<file path="src/rtl/hdmi_pkg.sv">
// rtl/hdmi_pkg.sv - shared HDMI/TMDS constants, alignment state enum and counter sizing
package hdmi_pkg;

   localparam int TMDS_WORD_W   = 10;
   localparam int TMDS_DATA_W   = 8;
   localparam int TMDS_XOR_BIT  = 8;
   localparam int TMDS_INV_BIT  = 9;

   localparam logic [TMDS_WORD_W-1:0] TOKEN_C00 = 10'h354;
   localparam logic [TMDS_WORD_W-1:0] TOKEN_C01 = 10'h0AB;
   localparam logic [TMDS_WORD_W-1:0] TOKEN_C10 = 10'h154;
   localparam logic [TMDS_WORD_W-1:0] TOKEN_C11 = 10'h2AB;

   typedef enum logic [1:0] {
      ST_SEARCH,
      ST_SLIP,
      ST_SETTLE,
      ST_LOCKED
   } align_state_t;

   // Bits needed for a counter that runs 0..n-1
   function automatic int cnt_width(input int n);
      return (n <= 2) ? 1 : $clog2(n);
   endfunction

endpackage

</file>
<file path="src/rtl/tmds_word_decode.sv">
// rtl/tmds_word_decode.sv - combinational TMDS word classifier and 10b->8b data decoder
module tmds_word_decode
   import hdmi_pkg::*;
(
   input  logic [TMDS_WORD_W-1:0] word,
   output logic                   is_token,
   output logic [1:0]             ctrl,
   output logic [TMDS_DATA_W-1:0] data
);

   logic [TMDS_DATA_W-1:0] q;

   always_comb begin
      is_token = 1'b1;
      ctrl     = 2'b00;
      case (word)
         TOKEN_C00: ctrl = 2'b00;
         TOKEN_C01: ctrl = 2'b01;
         TOKEN_C10: ctrl = 2'b10;
         TOKEN_C11: ctrl = 2'b11;
         default:   is_token = 1'b0;
      endcase
   end

   assign q = word[TMDS_INV_BIT] ? ~word[TMDS_DATA_W-1:0] : word[TMDS_DATA_W-1:0];

   // Undo the transition-minimising XOR/XNOR chain
   always_comb begin
      data    = '0;
      data[0] = q[0];
      for (int i = 1; i < TMDS_DATA_W; i++) begin
         data[i] = word[TMDS_XOR_BIT] ? (q[i] ^ q[i-1]) : ~(q[i] ^ q[i-1]);
      end
   end

endmodule

</file>
<file path="src/rtl/tmds_channel_decoder.sv">
// rtl/tmds_channel_decoder.sv - one TMDS channel: 2-stage decode pipeline plus word-alignment FSM
module tmds_channel_decoder
   import hdmi_pkg::*;
#(
   parameter int TOKEN_RUN     = 16,
   parameter int SEARCH_WINDOW = 1024,
   parameter int LOSS_WINDOW   = 2048,
   parameter int SLIP_SETTLE   = 4
) (
   input  logic       clk,
   input  logic       rst,
   input  logic [9:0] raw_i,
   output logic       bitslip_o,
   output logic       aligned_o,
   output logic       de_o,
   output logic [1:0] ctrl_o,
   output logic [7:0] data_o
);

   localparam int RUN_W  = cnt_width(TOKEN_RUN);
   localparam int WIN_W  = cnt_width(SEARCH_WINDOW);
   localparam int LOSS_W = cnt_width(LOSS_WINDOW);
   localparam int SET_W  = cnt_width(SLIP_SETTLE);

   localparam logic [RUN_W-1:0]  RUN_LAST  = RUN_W'(TOKEN_RUN - 1);
   localparam logic [WIN_W-1:0]  WIN_LAST  = WIN_W'(SEARCH_WINDOW - 1);
   localparam logic [LOSS_W-1:0] LOSS_LAST = LOSS_W'(LOSS_WINDOW - 1);
   localparam logic [SET_W-1:0]  SET_LAST  = SET_W'(SLIP_SETTLE - 1);

   logic [9:0]        raw_q;
   logic              tok;
   logic [1:0]        dec_ctrl;
   logic [7:0]        dec_data;
   align_state_t      state;
   logic [RUN_W-1:0]  run_cnt;
   logic [WIN_W-1:0]  win_cnt;
   logic [LOSS_W-1:0] loss_cnt;
   logic [SET_W-1:0]  settle_cnt;

   tmds_word_decode u_decode (
      .word     (raw_q),
      .is_token (tok),
      .ctrl     (dec_ctrl),
      .data     (dec_data)
   );

   always_ff @(posedge clk) begin
      if (rst) begin
         raw_q  <= '0;
         de_o   <= 1'b0;
         ctrl_o <= 2'b00;
         data_o <= 8'h00;
      end else begin
         raw_q <= raw_i;
         de_o  <= ~tok;
         if (tok) ctrl_o <= dec_ctrl;
         else     data_o <= dec_data;
      end
   end

   // Alignment is judged on stage-1 words, in step with the stage-2 decode
   always_ff @(posedge clk) begin
      if (rst) begin
         state      <= ST_SEARCH;
         run_cnt    <= '0;
         win_cnt    <= '0;
         loss_cnt   <= '0;
         settle_cnt <= '0;
         bitslip_o  <= 1'b0;
         aligned_o  <= 1'b0;
      end else begin
         bitslip_o <= 1'b0;
         case (state)
            ST_SEARCH: begin
               if (tok && run_cnt == RUN_LAST) begin
                  state     <= ST_LOCKED;
                  aligned_o <= 1'b1;
                  loss_cnt  <= '0;
               end else if (win_cnt == WIN_LAST) begin
                  state     <= ST_SLIP;
                  bitslip_o <= 1'b1;
               end else begin
                  run_cnt <= tok ? run_cnt + 1'b1 : '0;
                  win_cnt <= win_cnt + 1'b1;
               end
            end
            ST_SLIP: begin
               state      <= ST_SETTLE;
               settle_cnt <= '0;
            end
            ST_SETTLE: begin
               if (settle_cnt == SET_LAST) begin
                  state   <= ST_SEARCH;
                  run_cnt <= '0;
                  win_cnt <= '0;
               end else begin
                  settle_cnt <= settle_cnt + 1'b1;
               end
            end
            ST_LOCKED: begin
               if (tok) begin
                  loss_cnt <= '0;
               end else if (loss_cnt == LOSS_LAST) begin
                  state     <= ST_SEARCH;
                  aligned_o <= 1'b0;
                  run_cnt   <= '0;
                  win_cnt   <= '0;
               end else begin
                  loss_cnt <= loss_cnt + 1'b1;
               end
            end
            default: state <= ST_SEARCH;
         endcase
      end
   end

endmodule

</file>
<file path="config.mk">
export PLATFORM = ihp-sg13g2
export DESIGN_NAME = tmds_channel_decoder
export DESIGN_NICKNAME = d
export VERILOG_FILES = /design/src/rtl/hdmi_pkg.sv /design/src/rtl/tmds_word_decode.sv /design/src/rtl/tmds_channel_decoder.sv
export SDC_FILE = /design/constraint.sdc
export NUM_CORES = 1
export LEC_CHECK = 0
export BUFFER_PORTS_ARGS = -buffer_cell sg13g2_buf_2
export CAP_MARGIN = 20
export CORE_MARGIN = 25
export CORE_UTILIZATION = 37
export DETAILED_ROUTE_END_ITERATION = 6
export PLACE_DENSITY = 0.64
export SLEW_MARGIN = 10
export SYNTH_ARGS = -nofsm -noshare
export SYNTH_HDL_FRONTEND = slang
export SYNTH_HIERARCHICAL = 1
export SYNTH_SLANG_ARGS = --single-unit
</file>
<file path="constraint.sdc">
create_clock -name clk -period 2.1 [get_ports clk]
set_clock_uncertainty 0.2 [all_clocks]
set_input_delay 0.105 -clock clk [delete_from_list [all_inputs] [get_ports clk]]
set_output_delay 0.105 -clock clk [all_outputs]
set_load 0.02 [all_outputs]
</file>
# --- Word-level counts from Yosys, hierarchy flattened ---
# Index checks and enable logic that the tools add are counted.
totals:
  ff_bits: 52
  latch_bits: 0
  ram_bits: 0
  mem_bits_ro: 0
  inputBits: 12
  elab_cells: 104
  n_memories: 0
classes:
  addsub: 4
  mul: 0
  n_div: 0
  magnitude_cmp: 0
  n_eq_ne: 20
  shift: 0
  n_mux: 40
  bitwise_logic: 17
  n_reduce_logical: 12
op_table:
  columns: ["operator", "n"]
  rows:
  - ["$mux W10", 5]
  - ["$mux W11", 3]
  - ["$eq A10 B10 Y1 const B", 3]
  - ["$pmux W10 S3", 1]
  - ["$mux W4", 6]
  - ["$pmux W11 S2", 1]
  - ["$ne A2 B2 Y1 const B", 7]
  - ["$mux W1", 12]
  - ["$mux W2", 6]
  - ["$pmux W4 S3", 1]
  - ["$add A11 B1 Y11 const B", 1]
  - ["$eq A11 B11 Y1 const B", 1]
  - ["$add A10 B1 Y10 const B", 1]
  - ["$eq A10 B8 Y1 const B", 1]
  - ["$eq A10 B9 Y1 const B", 1]
  - ["$not A1 Y1", 9]
  - ["$mux W8", 1]
  - ["$not A8 Y8", 1]
  - ["$pmux W2 S4", 1]
  - ["$reduce_and A4 Y1", 2]
  - ["$xor A1 B1 Y1", 7]
  - ["$eq A2 B2 Y1 const B", 3]
  - ["$ne A3 B3 Y1 const B", 2]
  - ["$pmux W2 S3", 1]
  - ["15 further kinds", 16]

# --- Logic depth before layout (Yosys ltp) ---
# Gate-level depths: netlist (run 1).
depth:
  depth_word: 7
  depth_mapped: 12
  ltp_nobuf: 9

# --- Cells and area by module ---
# The synthesis (run 1) kept the hierarchy.
by_module_without_submodules:
  columns: ["mod", "n_inst", "cells_each", "area_each_um2"]
  rows:
  - ["tmds_channel_decoder", 1, 277, 4601.2]
  - ["tmds_word_decode", 1, 27, 342.9]

# --- Worst setup path before layout (run 1) ---
# OpenSTA, ideal clock, no wires.
synth_path:
  path_type: "register to register"
  from: "reg raw_q[8]"
  to: "reg win_cnt[7]"
  setup_ns: 0.126
  arrival_ns: 1.466
  required_time_ns: 1.774
  setup_slack_ns: 0.307
  stages_incl_launch_ff: 13
  path_buffers: 3
  period_less_slack_ns: 1.793
  cell_sequence: "dfrbpq_1 -> nor2b_1 -> nand4_1 -> nor4_2 -> or2_1 -> buf_2 -> and2_1 -> a21oi_1 -> a221oi_1 -> buf_4 -> buf_8 -> nand2b_1 -> nand3_1"
synth_via:
  elab_chain_len: 6
synth_rtl:
  columns: ["element", "line", "rtl"]
  rows:
  - ["start: declaration", "tmds_channel_decoder.sv:30", "logic [9:0] raw_q;"]
  - ["start signal: assignment", "tmds_channel_decoder.sv:54", "raw_q <= raw_i;"]
  - ["$eq A10 B10 Y1 (tied with other cells)", "tmds_word_decode.sv:16", "case (word)"]
  - ["$reduce_or A4 Y1 (no line) *", null, null]
  - ["$mux W1 *", "tmds_word_decode.sv:16", null]
  - ["net tok", "tmds_channel_decoder.sv:31", "logic tok;"]
  - ["$logic_and A1 B1 Y1", "tmds_channel_decoder.sv:75", "if (tok && run_cnt == RUN_LAST) begin"]
  - ["$ne A2 B2 Y1 (no line)", null, null]
  - ["$reduce_and A6 Y1 (no line) *", null, null]
  - ["end signal: assignment", "tmds_channel_decoder.sv:84", "win_cnt <= win_cnt + 1'b1;"]
  - ["end: declaration", "tmds_channel_decoder.sv:36", "logic [WIN_W-1:0] win_cnt;"]
# Mark *: on every way through the listed nets, which the timed path passes. The rest lies on a longest branch.
# A chain may end at the register's enable or synchronous reset.

# --- Worst setup path after layout (run 1) ---
layout_path:
  from: "reg raw_q[8]"
  to: "reg run_cnt[1]"
layout_via:
  elab_chain_len: 7
layout_rtl:
  columns: ["element", "line", "rtl"]
  rows:
  - ["$eq A10 B10 Y1 (tied with other cells)", "tmds_word_decode.sv:16", null]
  - ["$reduce_or A4 Y1 (no line) *", null, null]
  - ["$mux W1 *", "tmds_word_decode.sv:16", null]
  - ["net tok", "tmds_channel_decoder.sv:31", null]
  - ["$mux W4", "tmds_channel_decoder.sv:83", "run_cnt <= tok ? run_cnt + 1'b1 : '0;"]
  - ["$mux W4", "tmds_channel_decoder.sv:79", "end else if (win_cnt == WIN_LAST) begin"]
  - ["$mux W4", "tmds_channel_decoder.sv:75", null]
  - ["$pmux W4 S3", "tmds_channel_decoder.sv:73", "case (state)"]
  - ["end signal: assignment", "tmds_channel_decoder.sv:83", null]
  - ["end: declaration", "tmds_channel_decoder.sv:35", "logic [RUN_W-1:0] run_cnt;"]
# Mark *: on every way through the listed nets, which the timed path passes. The rest lies on a longest branch. The select of a mux whose other input is x is not followed.

==> results.json, run 1 <==
{
  "drt_iter0_markers": 102,
  "ir_drop_mv": 2.33,
  "n_antenna_cell": 0,
  "ctsRootBufferMaster": "buf_4",
  "powerDensity_mw_per_mm2": 319,
  "path_class": "register to register",
  "synthFlopType": "dfrbpq_1",
  "wl_metal3_mm": 3.36,
  "ys_seq_area_share_pct": 51.5,
  "design_area_mm2": 0.00586,
  "worstReg2RegStart": "raw_q[8]$_SDFF_PP0_",
  "syn2layout_area_growth_pct": 18.5,
  "worstPathCellList": "nor2b_1 > nand4_1 > nor4_2 > or2_2 > and2_1 > a21oi_1 > a221oi_1 > buf_2 > buf_2 > or4_1 > a21oi_1",
  "boundaryPins": 25,
  "synthTopCellsByCount": "52 x dfrbpq_1, 46 x a21oi_1, 25 x o21ai_1",
  "clk_latency_ns": 0.24,
  "cp_num_buf_inv": 2,
  "antenna_found_initial": 0,
  "yosysMostFrequentCell": "dfrbpq_1",
  "die_area_mm2": 0.0274,
  "setup_viol": 0,
  "rsz0062_at_grt": "false",
  "critPathLaunchType": "register",
  "path_delay_family": "simple AND/OR/NAND/NOR gates",
  "synth_cell_types": 33,
  "p_comb_share_pct": 5.7,
  "cts_tree": "built",
  "cts_buffer_depth": 2,
  "nNetsFinal": 417,
  "rows": 30,
  "post-place-ws_ns": 0.0445,
  "regArea_mm2": 0.00255,
  "grt_pass1_wl_mm": 13.1,
  "required_ns": 2.02,
  "placed_area_mm2": 0.00552,
  "setup_ws_ns": 0.209,
  "core_mm2": 0.0130,
  "p_sw_uw": 290,
  "finalHoldViolCount": 0,
  "p_int_uw": 1580,
  "fin_crit_ns": 1.89,
  "critPathMaxFanout": 8,
  "synth_area_mm2": 0.00494,
  "wl_metal4_um": 128,
  "slew_headroom_pct": 88.1,
  "gr-usage-all-layers_pct": 4.20,
  "synth_top_area_cell": "dfrbpq_1",
  "r2r_end": "run_cnt[1]$_SDFFE_PP0P_",
  "r2r_slack_ns": 0.21,
  "postSynthAreaPerCell_um2": 16.3,
  "drv_slew": 0,
  "crit_slowest_cell": "dfrbpq_2",
  "cp.arrival_ns": 1.81,
  "seqPwrFrac_pct": 73.8,
  "clock-sinks": 52,
  "p_leak_uw": 0.468,
  "port_buffers": 24,
  "die_w_um": 166,
  "hold_start": "data_o[3]$_SDFFE_PP0N_",
  "drc": 0,
  "tightest_slew_ns": 0.297,
  "die_y_um": 166,
  "multi_input_area_mm2": 0.00216,
  "gp_congestion": 0.459,
  "drt-total-wl_mm": 8.00,
  "fill_cells": 796,
  "dp_hpwl_mm": 6.05,
  "highest_layer": "Metal4",
  "yosysWarningCount": 4,
  "hold_class": "register to register",
  "cap_violations": 0,
  "tapCellCount": 0,
  "endpoint_kind": "register",
  "hold_path_depth": 2,
  "via_count": 2274,
  "synthTopCellsByArea": "dfrbpq_1 52%, a21oi_1 8.4%, o21ai_1 4.6%",
  "clkPwrFrac_pct": 20.5,
  "drv_fanout": 0,
  "fmax_mhz": 529,
  "grt_max_degree": 9,
  "grt_pass1_vias": 2270,
  "syn_inst": 304,
  "synth_top_cell_area_share_pct": 51.5,
  "ys_ff_latch": 52,
  "wl_per_cell_um": 19.6,
  "metal2_length_mm": 4.51,
  "cts_buffers": 9,
  "dr.pass1.iters": 4,
  "drive_gt1_share_pct": 10.8,
  "holdWs_ns": 0.106,
  "p_sw_share_pct": 15.5,
  "reg2reg_depth": 11,
  "critPathMaxStageDelay_ns": 0.23,
  "postRouteAntennaNets": 0,
  "worst-path-stages": 11,
  "path_clk_slew_ns": 0.05,
  "overflow": 0,
  "vias_per_cell": 5.59,
  "cts.repair_timing.setup_buffer_count": 0,
  "initial_core_util_pct": 38.0,
  "min_period_over_period_pct": 90.1,
  "status": "completed",
  "htreeDepth": 3,
  "fin_setup_tns_ns": 0,
  "min_to": "data_o[3]$_SDFFE_PP0N_"
}
## worst max path at each step
stage                                    from                       to
after floorplan           raw_q[8]$_SDFF_PP0_  win_cnt[7]$_SDFFE_PP0P_
after detailed placement  raw_q[8]$_SDFF_PP0_  win_cnt[5]$_SDFFE_PP0P_
after global routing      raw_q[8]$_SDFF_PP0_  win_cnt[5]$_SDFFE_PP0P_
after global placement    raw_q[8]$_SDFF_PP0_  win_cnt[9]$_SDFFE_PP0P_
after CTS                 raw_q[8]$_SDFF_PP0_  win_cnt[5]$_SDFFE_PP0P_
final                     raw_q[8]$_SDFF_PP0_  run_cnt[1]$_SDFFE_PP0P_
## cell usage in the layout (no fill, tap or decap), types with 16 or more instances in the layout
cell type  count
a21oi_1       46
nand2_1       17
nand2b_1      18
tiehi         52
dfrbpq_1      51
nor2_1        22
buf_2         27
buf_1         17
o21ai_1       25
inv_1         16
## metal layers
| metal | GRT usage (%) | up-vias |
|---|---|---|
| Metal1 | - | 1241 |
| Metal2 | 11.0 | 1003 |
| Metal3 | 6.34 | 30 |
| Metal4 | 0 | 0 |
| Metal5 | 0 | - |
## power by group through the flow
stage	Sequential, µW	Combinational, µW	Clock [µW]
6_report	1380	106	384
5_1_grt	1380	119	434
4_1_cts	1380	107	398
3_5_place_dp	1400	93.8	0
3_3_place_gp	1400	93.1	0
2_1_floorplan	1410	53.7	0
## cell families (layout without fill, tap and decap cells)
logic type	Yosys count	count (layout)	synth area share, %
xor+xnor	12	12	3.52
flops	52	52	51.5
mux	1	1	0.367
simple gates	135	135	26.0
buf+inv	29	81	4.70
other cells	1	52	0.147
compound gates	74	74	13.8
## final cells by class
class | count | share of cell area, %
Clock buffer | 9 | 2.23
Multi-Input combinational cell | 222 | 36.9
Tie cell | 52 | 6.44
Timing Repair Buffer | 55 | 9.35
Sequential cell | 52 | 43.5
Clock inverter | 4 | 0.372
Inverter | 13 | 1.24
## sequential cells by signal (all words and copies together), names as in the netlist
register,flops
bitslip_o,1
raw_q,10
loss_cnt,11
data_o,8
state,2
ctrl_o,2
run_cnt,4
settle_cnt,2
aligned_o,1
win_cnt,10
de_o,1
## stage by stage
| step | cells | utilization (%) | power (µW) |
|---|---|---|---|
| global route | 407 | 45.0 | 1930 |
| CTS | 407 | 45.0 | 1890 |
| finish | 407 | 45.0 | 1870 |
| floorplan | 355 | - | 1460 |
| global placement | 383 | 42.4 | 1490 |
| detailed placement | 383 | 42.4 | 1490 |
## repair_timing
item | CTS | global route
gates resized for setup | 0 | 5
hold buffers | 11 | 0
endpoints found under the hold margin | 18 | 0
setup endpoints to repair | 0 | 17
## tightest hold or removal path: cells and delay by family, from the launching register on
family / cells / cell delay (ns)
flops: 1 / 0.19
simple gates: 1 / 0.04
compound gates: 1 / 0.05
No activity file was read; power rests on OpenSTA's default activity.
==> run 2, diff against run 1 <==
--- a/config.mk
+++ b/config.mk
@@ -9,6 +9,7 @@
 export CAP_MARGIN = 20
 export CORE_MARGIN = 25
 export CORE_UTILIZATION = 37
+export CTS_BUF_LIST = sg13g2_buf_16
 export DETAILED_ROUTE_END_ITERATION = 6
 export PLACE_DENSITY = 0.64
 export SLEW_MARGIN = 10
==> results.json, run 2 (same netlist as run 1, synthesis figures left out) <==
{
  "status": "completed",
  "cts_buffers": 9,
  "drt_iter0_markers": 112,
  "grt_max_degree": 9,
  "drt-total-wl_mm": 8.08,
  "drv_fanout": 0,
  "cts_tree": "built",
  "n_antenna_cell": 0,
  "via_count": 2256,
  "holdWs_ns": 0.0991,
  "fin_cells": 407,
  "nNetsFinal": 417,
  "cts_buffer_depth": 2,
  "dr.pass1.iters": 4,
  "clkPwrFrac_pct": 38.1,
  "overflow": 0,
  "slew_headroom_pct": 87.4,
  "die_area_mm2": 0.0274,
  "reg_top3": "loss_cnt: 11 flops, raw_q: 10 flops, win_cnt: 10 flops",
  "largest_reg_flops": 11,
  "die_y_um": 166,
  "path_clk_slew_ns": 0.02,
  "p_comb_share_pct": 4.4,
  "tightest_slew_ns": 0.315,
  "ctsRootBufferMaster": "buf_16",
  "endpoint_kind": "register",
  "core_mm2": 0.0130,
  "drv_slew": 0,
  "top_register": "loss_cnt",
  "p_total_uw": 2420,
  "dp_hpwl_mm": 6.05,
  "fill_cells": 776,
  "port_buffers": 24,
  "ir_drop_mv": 16.0,
  "rsz0062_at_grt": "false",
  "boundaryPins": 25,
  "fin_crit_ns": 1.87,
  "fin_setup_tns_ns": 0,
  "min_period_over_period_pct": 88.9,
  "critPathMaxFanout": 8,
  "clk_latency_ns": 0.16,
  "fmax_mhz": 535,
  "grt_pass1_wl_mm": 13.2,
  "finalHoldViolCount": 0,
  "antenna_found_initial": 0,
  "drc": 0,
  "p_sw_uw": 361,
  "grt_pass1_vias": 2260,
  "hold_class": "register to register",
  "initial_core_util_pct": 38.0,
  "wl_per_cell_um": 19.8,
  "clock-sinks": 52,
  "powerDensity_mw_per_mm2": 394,
  "gr-usage-all-layers_pct": 4.24,
  "final_common_cell": "tiehi",
  "seqPwrFrac_pct": 57.6,
  "path_class": "register to register",
  "p_sw_share_pct": 14.9,
  "gp_congestion": 0.459,
  "cp.arrival_ns": 1.71,
  "p_int_uw": 2050,
  "cts.repair_timing.setup_buffer_count": 0,
  "syn2layout_area_growth_pct": 24.1,
  "cap_violations": 0,
  "die_w_um": 166,
  "htreeDepth": 3,
  "postRouteAntennaNets": 0,
  "required_ns": 1.94,
  "setup_viol": 0,
  "final_cell_mix": "52 x tiehi, 51 x dfrbpq_1, 46 x a21oi_1, 27 x buf_2, 25 x o21ai_1",
  "vias_per_cell": 5.54,
  "rows": 30,
  "placedCellCount": 383,
  "tapCellCount": 0,
  "drive_gt1_share_pct": 10.8,
  "p_leak_uw": 0.459,
  "critPathLaunchType": "register"
}
[run 2: metal layers]
metal | vias up | wire length [µm] | GRT usage (%)
Metal5 | - | 0 | 0
Metal4 | 0 | 162 | 0
Metal3 | 26 | 3400 | 6.51
Metal2 | 993 | 4520 | 11.0
Metal1 | 1237 | - | -
[run 2: layout make-up]
| class | count | area [µm²] | share of cell area, % |
|---|---|---|---|
| Tie cell | 52 | 377 | 6.15 |
| Sequential cell | 52 | 2550 | 41.5 |
| Inverter | 13 | 72.6 | 1.18 |
| Clock buffer | 9 | 408 | 6.65 |
| Clock inverter | 4 | 21.8 | 0.355 |
| Timing Repair Buffer | 55 | 548 | 8.93 |
| Multi-Input combinational cell | 222 | 2160 | 35.2 |
[run 2: what timing repair did]
item                                    CTS  global route
hold endpoints to repair                 13             0
resized for setup                         0             5
endpoints found under the setup margin    0            16
hold buffers                             11             0
[run 2: power groups by stage]
stage	combinational [µW]	clock [µW]	sequential, µW
6_report	106	919	1390
3_3_place_gp	93.1	0	1400
4_1_cts	106	941	1390
2_1_floorplan	53.7	0	1410
3_5_place_dp	93.8	0	1400
5_1_grt	119	976	1390
[run 2: worst paths after layout]
check / startpoint / to / slack [ns] / cells after the start
setup reg to reg: raw_q[8]$_SDFF_PP0_ / run_cnt[1]$_SDFFE_PP0P_ / 0.23 / 11
hold reg to reg: data_o[3]$_SDFFE_PP0N_ / data_o[3]$_SDFFE_PP0N_ / 0.1 / 2
setup / recovery: raw_q[8]$_SDFF_PP0_ / run_cnt[1]$_SDFFE_PP0P_ / 0.23 / 11
hold / removal: data_o[3]$_SDFFE_PP0N_ / data_o[3]$_SDFFE_PP0N_ / 0.1 / 2
[run 2: critical path, cell delays in order (launching register included)]
cell and delay (ns):
dfrbpq_2 0.22, nor2b_1 0.11, nand4_1 0.17, nor4_2 0.12, or2_2 0.14, and2_1 0.11
a21oi_1 0.08, a221oi_1 0.16, buf_2 0.14, buf_2 0.13, or4_1 0.11, a21oi_1 0.06
[run 2: per-stage QoR]
stage | setup slack, ns | util (%) | cell area, µm²
floorplan | 0.307 | - | 5310
CTS | 0.0320 | 47.1 | 6130
global placement | 0.117 | 42.4 | 5520
finish | 0.232 | 47.2 | 6140
detailed placement | 0.0445 | 42.4 | 5520
global route | 0.0374 | 47.2 | 6140
==> run 3, diff against run 2 <==
--- a/config.mk
+++ b/config.mk
@@ -12,6 +12,7 @@
 export CTS_BUF_LIST = sg13g2_buf_16
 export DETAILED_ROUTE_END_ITERATION = 6
 export PLACE_DENSITY = 0.64
+export RECOVER_POWER = 100
 export SLEW_MARGIN = 10
 export SYNTH_ARGS = -nofsm -noshare
 export SYNTH_HDL_FRONTEND = slang
==> results.json, run 3 (same netlist as run 1, synthesis figures left out) <==
{
  "status": "completed",
  "cp_num_buf_inv": 2,
  "critPathMaxFanout": 8,
  "final_cell_mix": "52 x tiehi, 51 x dfrbpq_1, 46 x a21oi_1, 31 x buf_1, 25 x o21ai_1",
  "drive_gt1_share_pct": 6.63,
  "die_area_mm2": 0.0274,
  "fill_cells": 786,
  "syn2layout_area_growth_pct": 23.1,
  "die_y_um": 166,
  "dp_hpwl_mm": 6.05,
  "core_mm2": 0.0130,
  "tapCellCount": 0,
  "vias_per_cell": 5.55,
  "gr-usage-all-layers_pct": 4.24,
  "cts_buffer_depth": 2,
  "cts_tree": "built",
  "grt_pass1_wl_mm": 13.2,
  "ctsRootBufferMaster": "buf_16",
  "setup_ws_ns": 0.180,
  "postRouteAntennaNets": 0,
  "grt_pass1_vias": 2260,
  "crit_slowest_cell": "dfrbpq_2",
  "die_w_um": 166,
  "drc": 0,
  "clk_latency_ns": 0.17,
  "path_delay_family": "simple AND/OR/NAND/NOR gates",
  "fin_crit_ns": 1.92,
  "drt_iter0_markers": 106,
  "worstPathCellList": "nand2b_1 > nor4_1 > and3_2 > or2_2 > and2_1 > a21oi_1 > a221oi_1 > buf_2 > buf_2 > or4_1 > a21oi_1",
  "reg_top3": "loss_cnt: 11 flops, raw_q: 10 flops, win_cnt: 10 flops",
  "top_register": "loss_cnt",
  "cap_violations": 0,
  "largest_reg_flops": 11,
  "overflow": 0,
  "fin_setup_tns_ns": 0,
  "critPathMaxStageDelay_ns": 0.21,
  "post-place-ws_ns": 0.0445,
  "min_period_over_period_pct": 91.4,
  "final_common_cell": "tiehi",
  "drv_slew": 0,
  "drv_fanout": 0,
  "tightest_slew_ns": 0.316,
  "cts.repair_timing.setup_buffer_count": 0,
  "gp_congestion": 0.459,
  "antenna_found_initial": 0,
  "htreeDepth": 3,
  "n_antenna_cell": 0,
  "nNetsFinal": 417,
  "clock-sinks": 52,
  "p_leak_uw": 0.460,
  "slew_headroom_pct": 87.4,
  "design_area_mm2": 0.00609,
  "dr.pass1.iters": 4,
  "cp.arrival_ns": 1.76,
  "critPathLaunchType": "register",
  "initial_core_util_pct": 38.0,
  "ir_drop_mv": 15.9,
  "path_clk_slew_ns": 0.02,
  "boundaryPins": 25,
  "drt-total-wl_mm": 8.06,
  "wl_per_cell_um": 19.8,
  "placed_area_mm2": 0.00552,
  "setup_viol": 0,
  "port_buffers": 24,
  "required_ns": 1.94,
  "rows": 30,
  "p_total_uw": 2410,
  "powerDensity_mw_per_mm2": 396,
  "path_class": "register to register",
  "hold_class": "register to register",
  "fmax_mhz": 521,
  "via_count": 2260,
  "rsz0062_at_grt": "false",
  "holdWs_ns": 0.0955,
  "grt_max_degree": 9,
  "cts_buffers": 9,
  "endpoint_kind": "register",
  "finalHoldViolCount": 0
}
-- run 3: area by class of cell --
class / instances / area, µm² / share of cell area (%)
clock buffer: 9 / 408 / 6.71
timing repair buffer: 55 / 523 / 8.59
inverter: 13 / 72.6 / 1.19
clock inverter: 4 / 21.8 / 0.358
multi-input combinational: 222 / 2130 / 35.1
sequential: 52 / 2550 / 41.9
tie: 52 / 377 / 6.20
-- run 3: routing by layer --
layer	wire length [µm]	GRT usage [%]	up-vias
Metal1	-	-	1237
Metal2	4520	11.0	1001
Metal3	3410	6.51	22
Metal4	124	0	0
Metal5	0	0	-
-- run 3: worst reg2reg max path, stage by stage, from the launching register on --
cell and delay (ns):
dfrbpq_2 0.21, nand2b_1 0.10, nor4_1 0.18, and3_2 0.21
or2_2 0.12, and2_1 0.11, a21oi_1 0.08, a221oi_1 0.16
buf_2 0.14, buf_2 0.13, or4_1 0.11, a21oi_1 0.06
-- run 3: worst paths after layout --
check                            startpoint                   endpoint  slack [ns]  depth (start not counted)
hold / removal    loss_cnt[10]$_SDFFE_PP0P_  loss_cnt[10]$_SDFFE_PP0P_         0.1                          2
setup / recovery        raw_q[8]$_SDFF_PP0_    run_cnt[1]$_SDFFE_PP0P_        0.18                         11
setup reg to reg        raw_q[8]$_SDFF_PP0_    run_cnt[1]$_SDFFE_PP0P_        0.18                         11
hold reg to reg   loss_cnt[10]$_SDFFE_PP0P_  loss_cnt[10]$_SDFFE_PP0P_         0.1                          2
-- run 3: repair_timing --
action                                  4_1_cts  5_1_grt
hold endpoints to repair                     13        0
endpoints found under the setup margin        0       16
hold buffers                                 11        0
resized for setup                             0        5
-- run 3: through the flow --
| stage | utilization (%) | cells |
|---|---|---|
| after global routing | 46.8 | 407 |
| after detailed placement | 42.4 | 383 |
| after floorplan | - | 355 |
| after global placement | 42.4 | 383 |
| after CTS | 47.1 | 407 |
| final | 46.8 | 407 |
-- run 3: power breakdown --
part / switching [µW] / internal [µW]
clock network: 292 / 628
logic: 54.0 / 47.8
registers: 15.2 / 1370
